**config.mk**
```make
export PLATFORM = ihp-sg13g2
export DESIGN_NAME = fwd_hazard_unit
export DESIGN_NICKNAME = d
export VERILOG_FILES = /design/src/rtl/fwd_hazard_unit.sv
export SDC_FILE = /design/constraint.sdc
export NUM_CORES = 1
export LEC_CHECK = 0
export BUFFER_PORTS_ARGS = -buffer_cell sg13g2_buf_1
export CAP_MARGIN = 10
export CORE_AREA = 20 20 153 156
export DETAILED_ROUTE_END_ITERATION = 8
export DIE_AREA = 0 0 173 176
export PLACE_DENSITY = 0.67
export SKIP_CTS_REPAIR_TIMING = 1
export SLEW_MARGIN = 15
export SYNTH_ARGS = -nofsm -noshare
export SYNTH_HDL_FRONTEND = slang
export SYNTH_SLANG_ARGS = --single-unit
```
**constraint.sdc**
```tcl
create_clock -name clk -period 2 [get_ports clk]
set_input_delay 0.1 -clock clk [delete_from_list [all_inputs] [get_ports clk]]
set_output_delay 0.1 -clock clk [all_outputs]
set_load 0.01 [all_outputs]
```
**src/rtl/fwd_hazard_unit.sv**
```systemverilog
// rtl/fwd_hazard_unit.sv - operand forwarding, hazard detection and MDU scoreboard for a 5-stage pipeline
module fwd_hazard_unit #(
    parameter int NPORT = 2,
    parameter int RA_W  = 5,
    parameter int LAT_W = 6,
    parameter int CNT_W = 32
) (
    input  logic                    clk,
    input  logic                    resetn,
    input  logic [NPORT*RA_W-1:0]   srcD,
    input  logic [NPORT-1:0]        useD,
    input  logic [NPORT*RA_W-1:0]   srcE,
    input  logic [RA_W-1:0]         WAE,
    input  logic [RA_W-1:0]         WAM,
    input  logic [RA_W-1:0]         WAW,
    input  logic                    wregE,
    input  logic                    wregM,
    input  logic                    wregW,
    input  logic                    memrdE,
    input  logic                    memrdM,
    input  logic                    mdu_startE,
    input  logic [LAT_W-1:0]        mdu_latE,
    input  logic [RA_W-1:0]         mdu_dstE,
    input  logic                    clr_cnt,
    output logic [NPORT-1:0]        forwardD,
    output logic [2*NPORT-1:0]      forwardE,
    output logic                    stallF,
    output logic                    stallD,
    output logic                    stallE,
    output logic                    flushE,
    output logic                    flushM,
    output logic                    mdu_busy,
    output logic                    mdu_wb,
    output logic [CNT_W-1:0]        stall_cnt
);

    typedef enum logic [1:0] {
        S_IDLE = 2'd0,
        S_BUSY = 2'd1,
        S_DONE = 2'd2
    } state_t;

    state_t             state_q, state_d;
    logic [LAT_W-1:0]   cnt_q, cnt_d;
    logic [RA_W-1:0]    mdu_dst_q, mdu_dst_d;
    logic               pending_q, pending_d;
    logic [CNT_W-1:0]   stall_cnt_q, stall_cnt_d;

    logic               ld_haz, br_haz, sb_haz, dstall, sstall;

    assign mdu_busy  = (state_q != S_IDLE);
    assign mdu_wb    = (state_q == S_DONE);
    assign stall_cnt = stall_cnt_q;

    // A new op may be accepted from IDLE or in the writeback cycle of the previous one.
    always_comb begin
        state_d   = state_q;
        cnt_d     = cnt_q;
        mdu_dst_d = mdu_dst_q;
        pending_d = pending_q;
        case (state_q)
            S_IDLE: begin
                if (mdu_startE) begin
                    state_d   = S_BUSY;
                    cnt_d     = (mdu_latE == '0) ? LAT_W'(1) : mdu_latE;
                    mdu_dst_d = mdu_dstE;
                    pending_d = 1'b1;
                end
            end
            S_BUSY: begin
                cnt_d = cnt_q - LAT_W'(1);
                if (cnt_q <= LAT_W'(1)) begin
                    state_d = S_DONE;
                end
            end
            S_DONE: begin
                pending_d = 1'b0;
                if (mdu_startE) begin
                    state_d   = S_BUSY;
                    cnt_d     = (mdu_latE == '0) ? LAT_W'(1) : mdu_latE;
                    mdu_dst_d = mdu_dstE;
                    pending_d = 1'b1;
                end else begin
                    state_d = S_IDLE;
                end
            end
            default: begin
                state_d = S_IDLE;
            end
        endcase
    end

    always_comb begin
        ld_haz   = 1'b0;
        br_haz   = 1'b0;
        sb_haz   = 1'b0;
        forwardD = '0;
        forwardE = '0;
        for (int p = 0; p < NPORT; p++) begin
            if (srcD[p*RA_W +: RA_W] != '0) begin
                if (wregM && !memrdM && (srcD[p*RA_W +: RA_W] == WAM)) begin
                    forwardD[p] = 1'b1;
                end
                if (memrdE && wregE && (srcD[p*RA_W +: RA_W] == WAE)) begin
                    ld_haz = 1'b1;
                end
                if (useD[p] && (((srcD[p*RA_W +: RA_W] == WAE) && wregE) ||
                                ((srcD[p*RA_W +: RA_W] == WAM) && memrdM))) begin
                    br_haz = 1'b1;
                end
                if (pending_q && !mdu_wb && (srcD[p*RA_W +: RA_W] == mdu_dst_q)) begin
                    sb_haz = 1'b1;
                end
            end
            if (srcE[p*RA_W +: RA_W] != '0) begin
                if (mdu_wb && (srcE[p*RA_W +: RA_W] == mdu_dst_q)) begin
                    forwardE[2*p +: 2] = 2'b11;
                end else if (wregM && !memrdM && (srcE[p*RA_W +: RA_W] == WAM)) begin
                    forwardE[2*p +: 2] = 2'b01;
                end else if (wregW && (srcE[p*RA_W +: RA_W] == WAW)) begin
                    forwardE[2*p +: 2] = 2'b10;
                end
            end
        end
    end

    // A structural stall holds E as well, so E must not be flushed under it.
    always_comb begin
        dstall = ld_haz | br_haz | sb_haz;
        sstall = mdu_startE && (state_q == S_BUSY);
        stallF = dstall | sstall;
        stallD = dstall | sstall;
        stallE = sstall;
        flushE = dstall & ~sstall;
        flushM = sstall;
    end

    always_comb begin
        stall_cnt_d = stall_cnt_q;
        if (clr_cnt) begin
            stall_cnt_d = '0;
        end else if (stallD && (stall_cnt_q != '1)) begin
            stall_cnt_d = stall_cnt_q + CNT_W'(1);
        end
    end

    always_ff @(posedge clk) begin
        if (!resetn) begin
            state_q     <= S_IDLE;
            cnt_q       <= '0;
            mdu_dst_q   <= '0;
            pending_q   <= 1'b0;
            stall_cnt_q <= '0;
        end else begin
            state_q     <= state_d;
            cnt_q       <= cnt_d;
            mdu_dst_q   <= mdu_dst_d;
            pending_q   <= pending_d;
            stall_cnt_q <= stall_cnt_d;
        end
    end

endmodule

```
After elaboration in Yosys (flattened, before gate mapping)
Index checks and enable logic that the tools add are counted.

Flip-flop bits (word level): 46. Input bits: 57. Word-level logic and storage cells: 108. Output and inout bits: 45.

$lt $le $gt $ge: 1. Eq/ne operators: 18. Reductions and logical operators: 42. Mux-type cells: 34. Bitwise logic cells: 6. Add/subtract/negate cells: 2.

Operators by type and width (count): 5-bit equality test (12); 32-bit by 1-bit adder with 32-bit output, second input constant (1); 32-bit inequality test, second input constant (1); 1-bit logical AND (23); 2-bit two-way mux (10); 5-bit nonzero test (4); 1-bit two-way mux (19); 6-bit two-way mux (2); 6-bit one-hot mux with 2 select lines (1); 2-bit AND reduction (4); 6-bit by 1-bit less-or-equal comparator with 1-bit output, second input constant (1); 6-bit zero test (1); 2-bit one-hot mux with 3 select lines (1); 2-bit nonzero test (3); 6-bit by 1-bit subtractor with 6-bit output, second input constant (1); 2-bit inequality test, second input constant (2); 2-bit OR reduction (2); 1-bit OR (3); 2-bit by 1-bit equality test with 1-bit output, second input constant (1); 2-bit equality test, second input constant (1); 1-bit zero test (2); 2-bit zero test (1); 1-bit logical OR (2); 2-bit by 1-bit inequality test with 1-bit output, second input constant (1); other kinds (3) (4).

Longest topological paths before layout
Gate-level depths: netlist (run 1).

Depth after elaboration: 12. Mapped depth: 10. Mapped depth without buffers: 8.

Worst setup path before layout (run 1)
No wires, ideal clock.

Path type: register -> register. Start: register stall_cnt_q[1], in the netlist stall_cnt[1]. End: register stall_cnt_q[20], in the netlist stall_cnt[20]. Arrival: 1.323 ns. Required time: 1.874 ns. Path slack: 0.551 ns. Clock period less this slack: 1.449 ns. Cell stages (with the launch flop): 9. Buffers on the path: 1. Library setup time: 0.126 ns. Path through: dfrbpq_1 and4_2 nand4_1 nor3_2 and2_2 buf_8 nand3_1 or3_1 a21oi_1.

Longest elaborated chain between the ends: 2. Elaborated cells on any way between the ends: 3. Those cells by class: 1 x add/sub; 1 x eq/ne; 1 x reduce/logical.

RTL lines: start: declaration (RTL line 47) `logic [CNT_W-1:0] stall_cnt_q, stall_cnt_d;`; start signal: assignment (RTL line 159) `stall_cnt_q <= stall_cnt_d;`; branches (longest 2 deep; another with 32-bit by 1-bit adder with 32-bit output).

Parallel ways; which one is timed is not known. A chain may end at the register's enable or synchronous reset.

Worst setup path in the final report (run 1)
Start: register stall_cnt_q[0], in the netlist stall_cnt[0]. End: register stall_cnt_q[20], in the netlist stall_cnt[20].

The elaborated chain is that of the path after synthesis.

==> run summary, run 1 <==
The per-cell routed wire length is 24.62 microns. The clock latency on the worst-skew pair came out at 0.23 ns. The number of DRC violations after detailed routing is 0. The fraction of final layout cells with drive strength greater than 1 came out at 0.03730. The final cycle utilization of the critical path is 0.8577.

In the post-synthesis netlist, the biggest area contributors are sg13g2_dfrbpq_1, sg13g2_xor2_1, sg13g2_a21oi_1. The number of synthesis warnings is 1. The die boundary width came out at 173 microns. Setup repair after global routing left no endpoint under its margin. Counting I/O delays and the setup requirement, the final critical path takes 1.715 ns. The finished cells cover slightly above 7000 sq um. At the pin with the least slew margin, the transition time is 0.3175 ns.

The worst clock skew came out at 0.009001 ns. The required time reported for the critical path endpoint is 2.10 ns. The share of the Yosys chip area taken by registers is 0.3722. The count of antenna-violating nets left after detailed routing is 0. The static power due to leakage is 663.5 nW.

The run finished with clean final reports. The number of global-route vias before repair was 3,378. The clock sink total is 46. The share of the synthesized area in the top cell type is 0.3722.

The number of failing setup endpoints in the final timing report came out at 0. In the final design database the tool counted 620 nets. The post-CTS clock slew at the launch and capture registers of the worst setup and hold paths is 0.05 ns.

The initialized floorplan defines 35 standard-cell rows. The synthesis-to-finish area growth came out at 18.19%. The TritonCTS clock tree is done. The mean area per synthesized cell came out at approximately 15 sq um.

The clock buffer count from CTS is 9. The global routing usage summed across all routing layers came out at 0.06191. The cell type with the highest aggregate area in the netlist is sg13g2_dfrbpq_1. The number of antenna violations at the first check in global routing is 0. The cell count after synthesis is 412.

The die height came out at 176 microns. The number of distinct library cell variants in the gate-level netlist after synthesis came out at 34. The detailed-routing iteration count for the pre-antenna-repair pass is 4.

The initial utilization of the core area, before any placement, comes to 0.3454. The top-level I/O count is 102. The die footprint came out at roughly 30,000 sq um. The largest voltage drop on the vdd net came out at between 0.002 and 0.0025 V.

The weighted congestion reported at the end of routability-driven placement is 0.5913. The number of buffers on the longest clock path is 2. The sum of negative setup slack came out at 0 ns.

The CTS root buffer is sg13g2_buf_4. The flip-flop and latch count after synthesis came out at 46. The number of vias per cell is 5.849. The final antenna diode count came out at 0. The post-detailed-placement cell area is 7014 sq um.

The flow inserted 0 tap cells. In this run the worst path has a maximum fanout of 8. The maximum number of pins on one net before global-route repair came out at 9. Among all flip-flop cells after synthesis, the most frequent one is sg13g2_dfrbpq_1.

The critical setup path kind is reg -> reg. The count of maximum capacitance violations came out at 0. The total power per unit cell area is 270.3 nW/um^2. The H-tree generated during clock tree synthesis spans 3 levels. The routed layout has 3,293 vias. The sum of routed wire length over all layers came out at 13,860 microns.

The first global-routing pass estimated 21,890 microns of wire. The area of the core region is 17,530 sq um. The worst setup path is launched from a flop. The number of design-rule violations left by the first detailed-router iteration is slightly below 200. Data on the critical path arrives at its endpoint at ~1.8 ns. Port buffering added 101 buffers.

The final hold violation count was 0. The final global-route overflow total came out at 0. The path class of the tightest hold or removal check is in -> reg. The relative slew slack came out at 0.8734. The nature of the critical path endpoint is a flop.

The final number of max-transition violations came out at 0. The max-fanout violation count came out at 0. The total standard cell area after synthesis is 6055 sq um. For this run, the top clock speed supported by timing is 582.9 MHz. Once detailed placement completed, the half-perimeter wirelength came to 11,390 microns.
## cells in the mapped netlist (2+ instances only)
cell and number:
sg13g2_nor3_1 11, sg13g2_buf_1 14, sg13g2_buf_2 6, sg13g2_nor2b_1 7
sg13g2_nor2_1 14, sg13g2_nand2b_1 5, sg13g2_buf_4 3, sg13g2_or3_1 22
sg13g2_dfrbpq_1 46, sg13g2_or2_1 5, sg13g2_a21oi_1 46, sg13g2_a221oi_1 6
sg13g2_nand4_1 17, sg13g2_xor2_1 44, sg13g2_and3_1 6, sg13g2_nand3b_1 3
sg13g2_nand2_1 35, sg13g2_xnor2_1 14, sg13g2_inv_1 11, sg13g2_buf_8 2
sg13g2_nand3_1 19, sg13g2_o21ai_1 37, sg13g2_and2_1 9, sg13g2_nor4_1 16
sg13g2_and4_1 5
## final timing paths
kind	to	cells after the start	from	slack [ns]
setup / recovery	stall_cnt[20]$_SDFFE_PP0P_	8	stall_cnt[0]$_SDFFE_PP0P_	0.28
hold / removal	mdu_dst_q[0]$_SDFFE_PN0P_	3	mdu_dstE[0]	0.04
setup reg to reg	stall_cnt[20]$_SDFFE_PP0P_	8	stall_cnt[0]$_SDFFE_PP0P_	0.28
hold reg to reg	stall_cnt[28]$_SDFFE_PP0P_	2	stall_cnt[28]$_SDFFE_PP0P_	0.31
## metal layers
layer	wire (microns)	track usage	share of wire	up-vias
Metal1	-	-	-	1754
Metal4	315	0	0.023	0
Metal3	6673	0.1027	0.48	74
Metal2	6871	0.1507	0.50	1465
Metal5	0	0	0	-
## logic make-up after synthesis
| kind of cell | count (synthesis) | synth area share |
|---|---|---|
| flip-flops | 46 | 0.3722 |
| AO/OA/AOI/OAI | 91 | 0.1429 |
| AND/OR/NAND/NOR | 179 | 0.2922 |
| buffers and inverters | 37 | 0.05244 |
| XOR/XNOR | 58 | 0.1390 |
| other | 1 | 0.001199 |
## cells in the final DEF, fill, tap and decap left out, types with 17 or more instances in the layout
master,n
sg13g2_or3_1,22
sg13g2_nand3_1,19
sg13g2_tiehi,46
sg13g2_a21oi_1,46
sg13g2_nand4_1,17
sg13g2_buf_1,115
sg13g2_dfrbpq_1,46
sg13g2_xor2_1,44
sg13g2_nand2_1,35
sg13g2_o21ai_1,37
## critical path, cell delays in order (launching register included)
cell and delay, ns:
sg13g2_dfrbpq_1 0.25, sg13g2_and4_2 0.20, sg13g2_nand4_1 0.18, sg13g2_nor3_2 0.25
sg13g2_and2_2 0.20, sg13g2_buf_1 0.15, sg13g2_nand3_1 0.13, sg13g2_or3_1 0.15
sg13g2_a21oi_1 0.07
## registers in the layout, indices dropped and copies added, names as in the netlist
register,cells
state_q,2
cnt_q,6
mdu_dst_q,5
stall_cnt,32
pending_q,1
## per-stage QoR
stage	power (mW)	setup slack, ns	std cells	hold slack, ns	utilization
2_1_floorplan	1.479	0.5510	457	0.1871	-
3_3_place_gp	1.568	0.2753	552	0.2690	0.4002
3_5_place_dp	1.576	0.2754	552	0.2718	0.4002
4_1_cts	1.950	0.2776	563	0.01962	0.4083
5_1_grt	2.018	0.1370	563	0.01284	0.4083
6_report	1.934	0.2845	563	0.03690	0.4083
## power by group
group	switching (mW)	internal (mW)
sequential	0.0192	1.27
combinational	0.163	0.106
clock	0.203	0.169
total	0.385	1.55
## cell type report
class | count | area, sq um
clock buffers | 9 | 130.6
clock inverters | 2 | 10.89
fillers | 1143 | 10370
inverters | 12 | 70.76
multi-input cells | 328 | 3476
flip-flops and latches | 46 | 2253
tie cells | 46 | 333.8
repair buffers | 120 | 880.0
(Power assumes the default switching activity.)
==> inputs of run 2 (changes only) <==
--- a/config.mk
+++ b/config.mk
@@ -7,10 +7,11 @@
 export LEC_CHECK = 0
 export BUFFER_PORTS_ARGS = -buffer_cell sg13g2_buf_1
 export CAP_MARGIN = 10
-export CORE_AREA = 20 20 153 156
+export CORE_AREA = 20 20 208 118
 export DETAILED_ROUTE_END_ITERATION = 8
-export DIE_AREA = 0 0 173 176
-export PLACE_DENSITY = 0.67
+export DIE_AREA = 0 0 228 138
+export GPL_TIMING_DRIVEN = 0
+export PLACE_DENSITY = 0.66
 export SKIP_CTS_REPAIR_TIMING = 1
 export SLEW_MARGIN = 15
 export SYNTH_ARGS = -nofsm -noshare
==> run 2 against run 1 <==
Final cell count is 4.3% higher. Worst hold slack better by 0.059 ns. Fmax is 6.2% lower. Sequential share of layout area is 1.4 points lower. Via count is 3.2% higher. Wire length is 15% higher. Register-to-register slack worse by 0.11 ns. Critical endpoint is now stall_cnt[16]$_SDFFE_PP0P_. Highest routed layer unchanged.
==> run summary, run 2 (synthesis results as in run 1) <==
The run finished with clean final reports. The flow inserted 0 tap cells. The critical path is of the reg -> reg type. The worst slack at placement is -0.1251 ns. The count of antenna-violating nets left after detailed routing came out at 0. For the pin with the worst max-slew slack, the measured transition is roughly 0.34 ns. The HPWL after detailed placement came out at around 14,000 microns. The clock sink total came out at 46.

TritonCTS built the clock tree. The H-tree level count came out at 3. The die boundary width is 228 microns.

The die height came out at 138 microns. The tightest min-delay check is of the in -> reg type. The total non-filler cell area in the finished layout is between 7000 and 8000 sq um.

In this run the clock root is driven by a sg13g2_buf_8. The final net count is 644. Leaving out fill and tap cells, the most frequent cell in the layout is sg13g2_buf_1. The top-level I/O count is roughly 100. The worst pin sits at a relative slew slack of 0.8654. The final antenna diode count is 0. Routability-driven placement finished with a final weighted congestion of 0.5216. The total number of placement rows is 25. The number of antenna violations at the first check in global routing came out at 0. The number of vias per cell is 5.787. The total power draw is 2.170 mW.

The number of global-route vias before repair is 3,634. Setup violations remaining at the end of the flow were counted as 0. The per-cell routed wire length is 27.25 microns.

The cell depth of the worst setup path is 9. The worst reg-to-reg path cell count is 9. The clock buffer count from CTS is 9.

The signal on the critical path passes through and4_2 > nand4_1 > nor3_2 > and2_2 > buf_8 > buf_1 > nand3_1 > or3_1 > a21oi_1. The detailed-route via count is between 3,000 and 4,000. The final worst setup slack is 0.1706 ns.

Data on the critical path arrives at its endpoint at between 1.5 and 2 ns. The kind of cell with the highest combined delay along the critical path is simple AND/OR/NAND/NOR gates. The worst clock skew came out at 0.003237 ns.

The number of design-rule violations left by the first detailed-router iteration came out at between 150 and 200. The slowest stage of the critical path is the sg13g2_dfrbpq_1 cell. The first-pass GRT wire length came out at roughly 25,000 microns. The largest fanout of any net on the critical path came out at 8. The post-CTS clock slew at the launch and capture registers of the worst setup and hold paths came out at roughly 0.030 ns. STA classifies the critical path endpoint as a flop. After detailed routing, the total wire length is 16,000 microns.

In the layout the commonest cells are sg13g2_buf_1, sg13g2_a21oi_1, sg13g2_dfrbpq_1, sg13g2_tiehi, sg13g2_xor2_1. The total power per unit cell area came out at 289.9 nW/um^2. Setup repair after global routing left no endpoint under its margin. The max-fanout violation count came out at 0. The final hold violation count is 0.

The final cycle utilization of the critical path is 0.9147. The post-detailed-placement cell area is 7216 sq um. The first TritonRoute pass finished after 4 iterations.

Global routing finished with a remaining overflow of 0. The achievable frequency is 546.6 MHz. The static power due to leakage is 659.4 nW. The clock latency on the worst-skew pair came out at 0.17 ns. The number of buffers on the longest clock path is 2. The count of buffer and inverter cells on the critical path came out at 2. The count of maximum capacitance violations came out at 0. The initial core utilization is 0.3414. STA puts the critical path data required time at 2.05 ns. The cell count of the worst hold path came out at 3. The floorplan step defined a die boundary enclosing approximately 31,000 sq um. STA classifies the critical path startpoint as a flop. The number of buffers added on ports is 100. The number of DRC violations after detailed routing is 0. The synthesis-to-finish area growth is 23.61%. The number of flip-flops under the largest register name came out at 32. The area of the core region is 17,740 sq um.

The largest voltage drop on the vdd net came out at roughly 0.0034 V. Of the cells placed in the final design, the portion with a size suffix greater than 1 is 0.05281. In the global route stage, overall resource usage came out at 0.06781.

The final period demand of the worst path came out at 1.829 ns. On the worst path, the slowest cell contributes a delay of 0.26 ns. The final number of max-transition violations is 0. The maximum number of pins on one net before global-route repair came out at 9.
[run 2: path summary, 6_finish.rpt]
check	from	endpoint	slack, ns
setup / recovery	stall_cnt[0]$_SDFFE_PP0P_	stall_cnt[16]$_SDFFE_PP0P_	0.17
hold reg to reg	pending_q$_SDFFE_PN0P_	pending_q$_SDFFE_PN0P_	0.31
hold / removal	mdu_dstE[2]	mdu_dst_q[2]$_SDFFE_PN0P_	0.1
setup reg to reg	stall_cnt[0]$_SDFFE_PP0P_	stall_cnt[16]$_SDFFE_PP0P_	0.17
[run 2: routing by layer]
layer	global-route usage	wire (microns)	share of wire	up-vias
Metal5	0	0	0	-
Metal1	-	-	-	1804
Metal2	0.1441	7586	0.47	1551
Metal4	0.0002787	132	0.0083	0
Metal3	0.1280	8279	0.52	42
[run 2: area by class of cell]
class / instances / area (sq um)
tie: 46 / 333.8
inverter: 12 / 70.76
buffer: 25 / 246.8
fill: 1145 / 10250
timing repair buffer: 119 / 869.1
multi-input combinational: 328 / 3487
clock buffer: 9 / 212.3
clock inverter: 2 / 10.89
sequential: 46 / 2253
[run 2: power breakdown]
group	switching, mW	internal (mW)
Combinational	0.189	0.116
Clock	0.238	0.334
Sequential	0.0127	1.28
Total	0.440	1.73
[run 2: worst reg2reg max path, stage by stage (launching register included)]
cell	delay (ns)
sg13g2_dfrbpq_1	0.26
sg13g2_and4_2	0.22
sg13g2_nand4_1	0.21
sg13g2_nor3_2	0.19
sg13g2_and2_2	0.17
sg13g2_buf_8	0.08
sg13g2_buf_1	0.20
sg13g2_nand3_1	0.15
sg13g2_or3_1	0.15
sg13g2_a21oi_1	0.07
[run 2: through the flow]
stage	hold slack (ns)	instances	utilization	setup TNS, ns
final	0.09588	587	0.4220	0
after global routing	0.09374	587	0.4220	0
after CTS	0.08576	583	0.4194	0
after detailed placement	0.2778	572	0.4069	-2.394
after global placement	0.2731	557	0.4007	0
after floorplan	0.1871	457	-	0
==> inputs of run 3 (changes only) <==
--- a/config.mk
+++ b/config.mk
@@ -5,13 +5,14 @@
 export SDC_FILE = /design/constraint.sdc
 export NUM_CORES = 1
 export LEC_CHECK = 0
+export ABC_AREA = 1
 export BUFFER_PORTS_ARGS = -buffer_cell sg13g2_buf_1
 export CAP_MARGIN = 10
-export CORE_AREA = 20 20 208 118
+export CORE_AREA = 20 20 213 120
 export DETAILED_ROUTE_END_ITERATION = 8
-export DIE_AREA = 0 0 228 138
+export DIE_AREA = 0 0 233 140
 export GPL_TIMING_DRIVEN = 0
-export PLACE_DENSITY = 0.66
+export PLACE_DENSITY = 0.67
 export SKIP_CTS_REPAIR_TIMING = 1
 export SLEW_MARGIN = 15
 export SYNTH_ARGS = -nofsm -noshare
==> run 3 against run 2 <==
The run now ends with negative setup slack unresolved. Clock skew grew 0.0017 ns. Final area grew 9.1%. Clock power shrank 1%. Wire length is essentially flat. Sequential power is essentially flat. Highest routed layer unchanged. Total power grew 2.8%. Largest power group unchanged.
==> run summary, run 3 <==
The run finished, with violations left. The final reports fail on negative setup slack. The launch instance of the worst min-delay path is resetn. A synthesized cell averages 12.86 sq um. The cell type with the highest aggregate area in the netlist is sg13g2_dfrbpq_1. The number of vias per cell is 5.544. The HPWL after detailed placement is 12,860 microns.

The number of synthesis warnings is 1. The number of global-route vias before repair came to 3,731. The clock sink total is 46. The footprint of the multi-input gates came out at approximately 3700 sq um.

The required time reported for the critical path endpoint is 2.06 ns. The weighted congestion reported at the end of routability-driven placement came out at 0.5408. The total area of sequential cells came out at 2261 sq um.

The number of DRC violations after detailed routing came out at 0. The die footprint came out at 32,620 sq um. The clock latency on the worst-skew pair is 0.18 ns. For flop-to-flop paths, the worst setup slack is -0.22 ns. The total number of placement rows is 25. The final hold violation count came out at 0. After global routing the overflow that remains totals 0. The worst setup path is launched from a flop. Across the routed clock network, the largest skew measured is 0.004946 ns.

Max-cap violations in this run came to 0. Setup repair after global routing could not meet its margin everywhere. The top cell types in the final layout, fill and taps aside, are sg13g2_buf_1, sg13g2_inv_1, sg13g2_nand2_1. Buffers inserted during clock tree synthesis total 9.

Summed over all failing endpoints, the final setup total negative slack is -5.757 ns. The number of failing setup endpoints in the final timing report is 31. The largest voltage drop on the vdd net is 0.005153 V. The arrival time at the worst endpoint is 2.28 ns. The worst setup path is captured at a flop.

Buffers placed on the I/O ports in this run total 98. The number of flip-flops under the largest register name is 32. For this design the top-level I/O count stands at 102.

Measured against its own limit, the worst slew margin works out to 0.8632. The class of the tightest hold or removal check is in -> reg. The post-route worst hold slack is 0.08272 ns. In the post-synthesis netlist, the cell with the most instances is sg13g2_inv_1. The die height came out at 140 microns.

The TritonCTS clock tree is done. By area the synthesized netlist is led by sg13g2_dfrbpq_1, sg13g2_nand2_1, sg13g2_inv_1. The fraction of final layout cells with drive strength greater than 1 is 0.1194. The final worst setup slack is -0.2191 ns. The global routing usage summed across all routing layers is 0.06170. The number of buffers on the longest clock path came out at 2. The total standard cell area after synthesis is around 6400 sq um. During tapcell insertion the tool placed 0 well taps.

Based on the critical path, the design can be clocked at up to 450.6 MHz. The initial core utilization is 0.3534. After technology mapping, the gate count stands at 500. Summing over every cut layer, the via total after detailed routing is 3,809.

The max-fanout violation count was 0. The sequential element share of the synthesized area came out at 0.3506. The final cycle utilization of the critical path is 1.110. The largest fanout of any net on the critical path is 8. The startpoint identified for the worst register-to-register timing path is stall_cnt[0]$_SDFFE_PP0P_. The leading cell type in the layout, fill and taps excluded is sg13g2_buf_1. The number of design-rule violations left by the first detailed-router iteration is 220. The share of the synthesized area in the top cell type came out at 0.3506. The fill cell instance count of the final layout came out at around 1,100. The endpoint identified for the worst register-to-register timing path is stall_cnt[19]$_SDFFE_PP0P_. The commonest cells after synthesis are sg13g2_inv_1, sg13g2_nand2_1, sg13g2_nor2_1.

The detailed-routing iteration count for the pre-antenna-repair pass came out at 4. For the pin with the worst max-slew slack, the measured transition is 0.3429 ns. The area of the core region is around 18,000 sq um. The final net count is 744. The flip-flop and latch count after synthesis came out at 46.

The number of antenna violations at the first check in global routing is 0. The flip-flop cell with the highest count after synthesis is sg13g2_dfrbpq_1. The cell count of the worst hold path came out at 3.

The static power due to leakage came out at 651.6 nW. The post-CTS clock slew at the launch and capture registers of the worst setup and hold paths came out at 0.03 ns. The synthesis-to-finish area growth came out at 26.98%. The worst setup path is of the reg -> reg kind.

The per-cell routed wire length came out at roughly 23 microns. The final period demand of the worst path came out at ~2.2 ns. The final number of max-transition violations came to 0. The worst reg-to-reg path cell count came out at 14.

CTS built an H-tree with a depth of 3. The first-pass GRT wire length is roughly 23,000 microns. In this run the power density over the cells is roughly 270 nW/um^2. The maximum number of pins on one net before global-route repair came out at 9. Clock tree synthesis selected as its root buffer the cell sg13g2_buf_8. The count of antenna-violating nets left after detailed routing came out at 0. The terminating pin of the worst hold path is mdu_dst_q[4]$_SDFFE_PN0P_. Synthesis instantiated 29 different standard cells from the library.

The sum of routed wire length over all layers is roughly 16,000 microns. In this run the horizontal extent of the chip is 233 microns. The final antenna diode count is 0.
## run 3: cell count changes after synthesis, sizes merged, moves of 8 or more
| cell | change |
|---|---|
| nor3 | +18 |
| xnor2 | +8 |
| nand2 | +39 |
| xor2 | -27 |
| a22oi | +10 |
| nor2 | +40 |
| nor4 | -10 |
| inv | +56 |
| o21ai | -19 |
| or3 | -23 |
| nand3 | +12 |
| nor2b | +13 |
## run 3: metal layers
layer	global-route usage	share of wire	vias up	routed length [microns]
Metal1	-	-	2020	-
Metal4	0	0.022	0	353
Metal3	0.09824	0.44	77	7064
Metal2	0.1554	0.54	1712	8567
Metal5	0	0	-	0
## run 3: report_power, final
part	internal (mW)	switching (mW)
Combinational	0.145	0.207
Clock	0.333	0.230
Sequential	1.29	0.0218
## run 3: per-stage QoR
step	total power [mW]	setup slack [ns]	std cells	util	instance area [sq um]
2_1_floorplan	1.523	0.1426	545	-	6755
3_3_place_gp	1.630	-0.1467	643	0.4105	7466
3_5_place_dp	1.642	-0.3905	654	0.4149	7546
4_1_cts	2.211	-0.4073	665	0.4271	7769
5_1_grt	2.314	-0.3850	687	0.4488	8163
6_report	2.230	-0.2191	687	0.4488	8163
## run 3: how the worst max path moves through the flow
stage | startpoint | to | slack, ns | cells past startpoint
after floorplan | stall_cnt[1]$_SDFFE_PP0P_ | stall_cnt[22]$_SDFFE_PP0P_ | 0.14 | 14
after global placement | stall_cnt[1]$_SDFFE_PP0P_ | stall_cnt[15]$_SDFFE_PP0P_ | -0.15 | 14
after detailed placement | stall_cnt[1]$_SDFFE_PP0P_ | stall_cnt[21]$_SDFFE_PP0P_ | -0.39 | 15
after CTS | stall_cnt[1]$_SDFFE_PP0P_ | stall_cnt[15]$_SDFFE_PP0P_ | -0.41 | 15
after global routing | stall_cnt[0]$_SDFFE_PP0P_ | stall_cnt[14]$_SDFFE_PP0P_ | -0.39 | 15
final | stall_cnt[0]$_SDFFE_PP0P_ | stall_cnt[19]$_SDFFE_PP0P_ | -0.22 | 14
## run 3: cell families (layout without fill, tap and decap cells)
family | after synthesis | in the layout | synth area share
AO/OA/AOI/OAI | 77 | 77 | 0.1219
other | 1 | 46 | 0.001129
flip-flops | 46 | 46 | 0.3506
AND/OR/NAND/NOR | 250 | 250 | 0.3489
buffers and inverters | 87 | 229 | 0.08948
XOR/XNOR | 39 | 39 | 0.08807
## run 3: worst max-delay path: stages, from the launching register on
cell	delay (ns)
sg13g2_dfrbpq_2	0.20
sg13g2_nand3_1	0.16
sg13g2_nor3_2	0.15
sg13g2_nand4_1	0.15
sg13g2_nor3_2	0.17
sg13g2_nand4_1	0.21
sg13g2_nor3_2	0.13
sg13g2_nand4_1	0.14
sg13g2_nor3_2	0.17
sg13g2_nand4_1	0.15
sg13g2_buf_4	0.13
sg13g2_buf_4	0.09
sg13g2_buf_4	0.10
sg13g2_a21oi_1	0.11
sg13g2_nor2b_2	0.05
## run 3: layout make-up
class | instances | area share
Inverter | 68 | 0.04557
Buffer | 16 | 0.02267
Clock buffer | 9 | 0.02601
Tie cell | 46 | 0.04090
Multi-Input combinational cell | 366 | 0.4494
Clock inverter | 2 | 0.001334
Timing Repair Buffer | 134 | 0.1371
Sequential cell | 46 | 0.2769
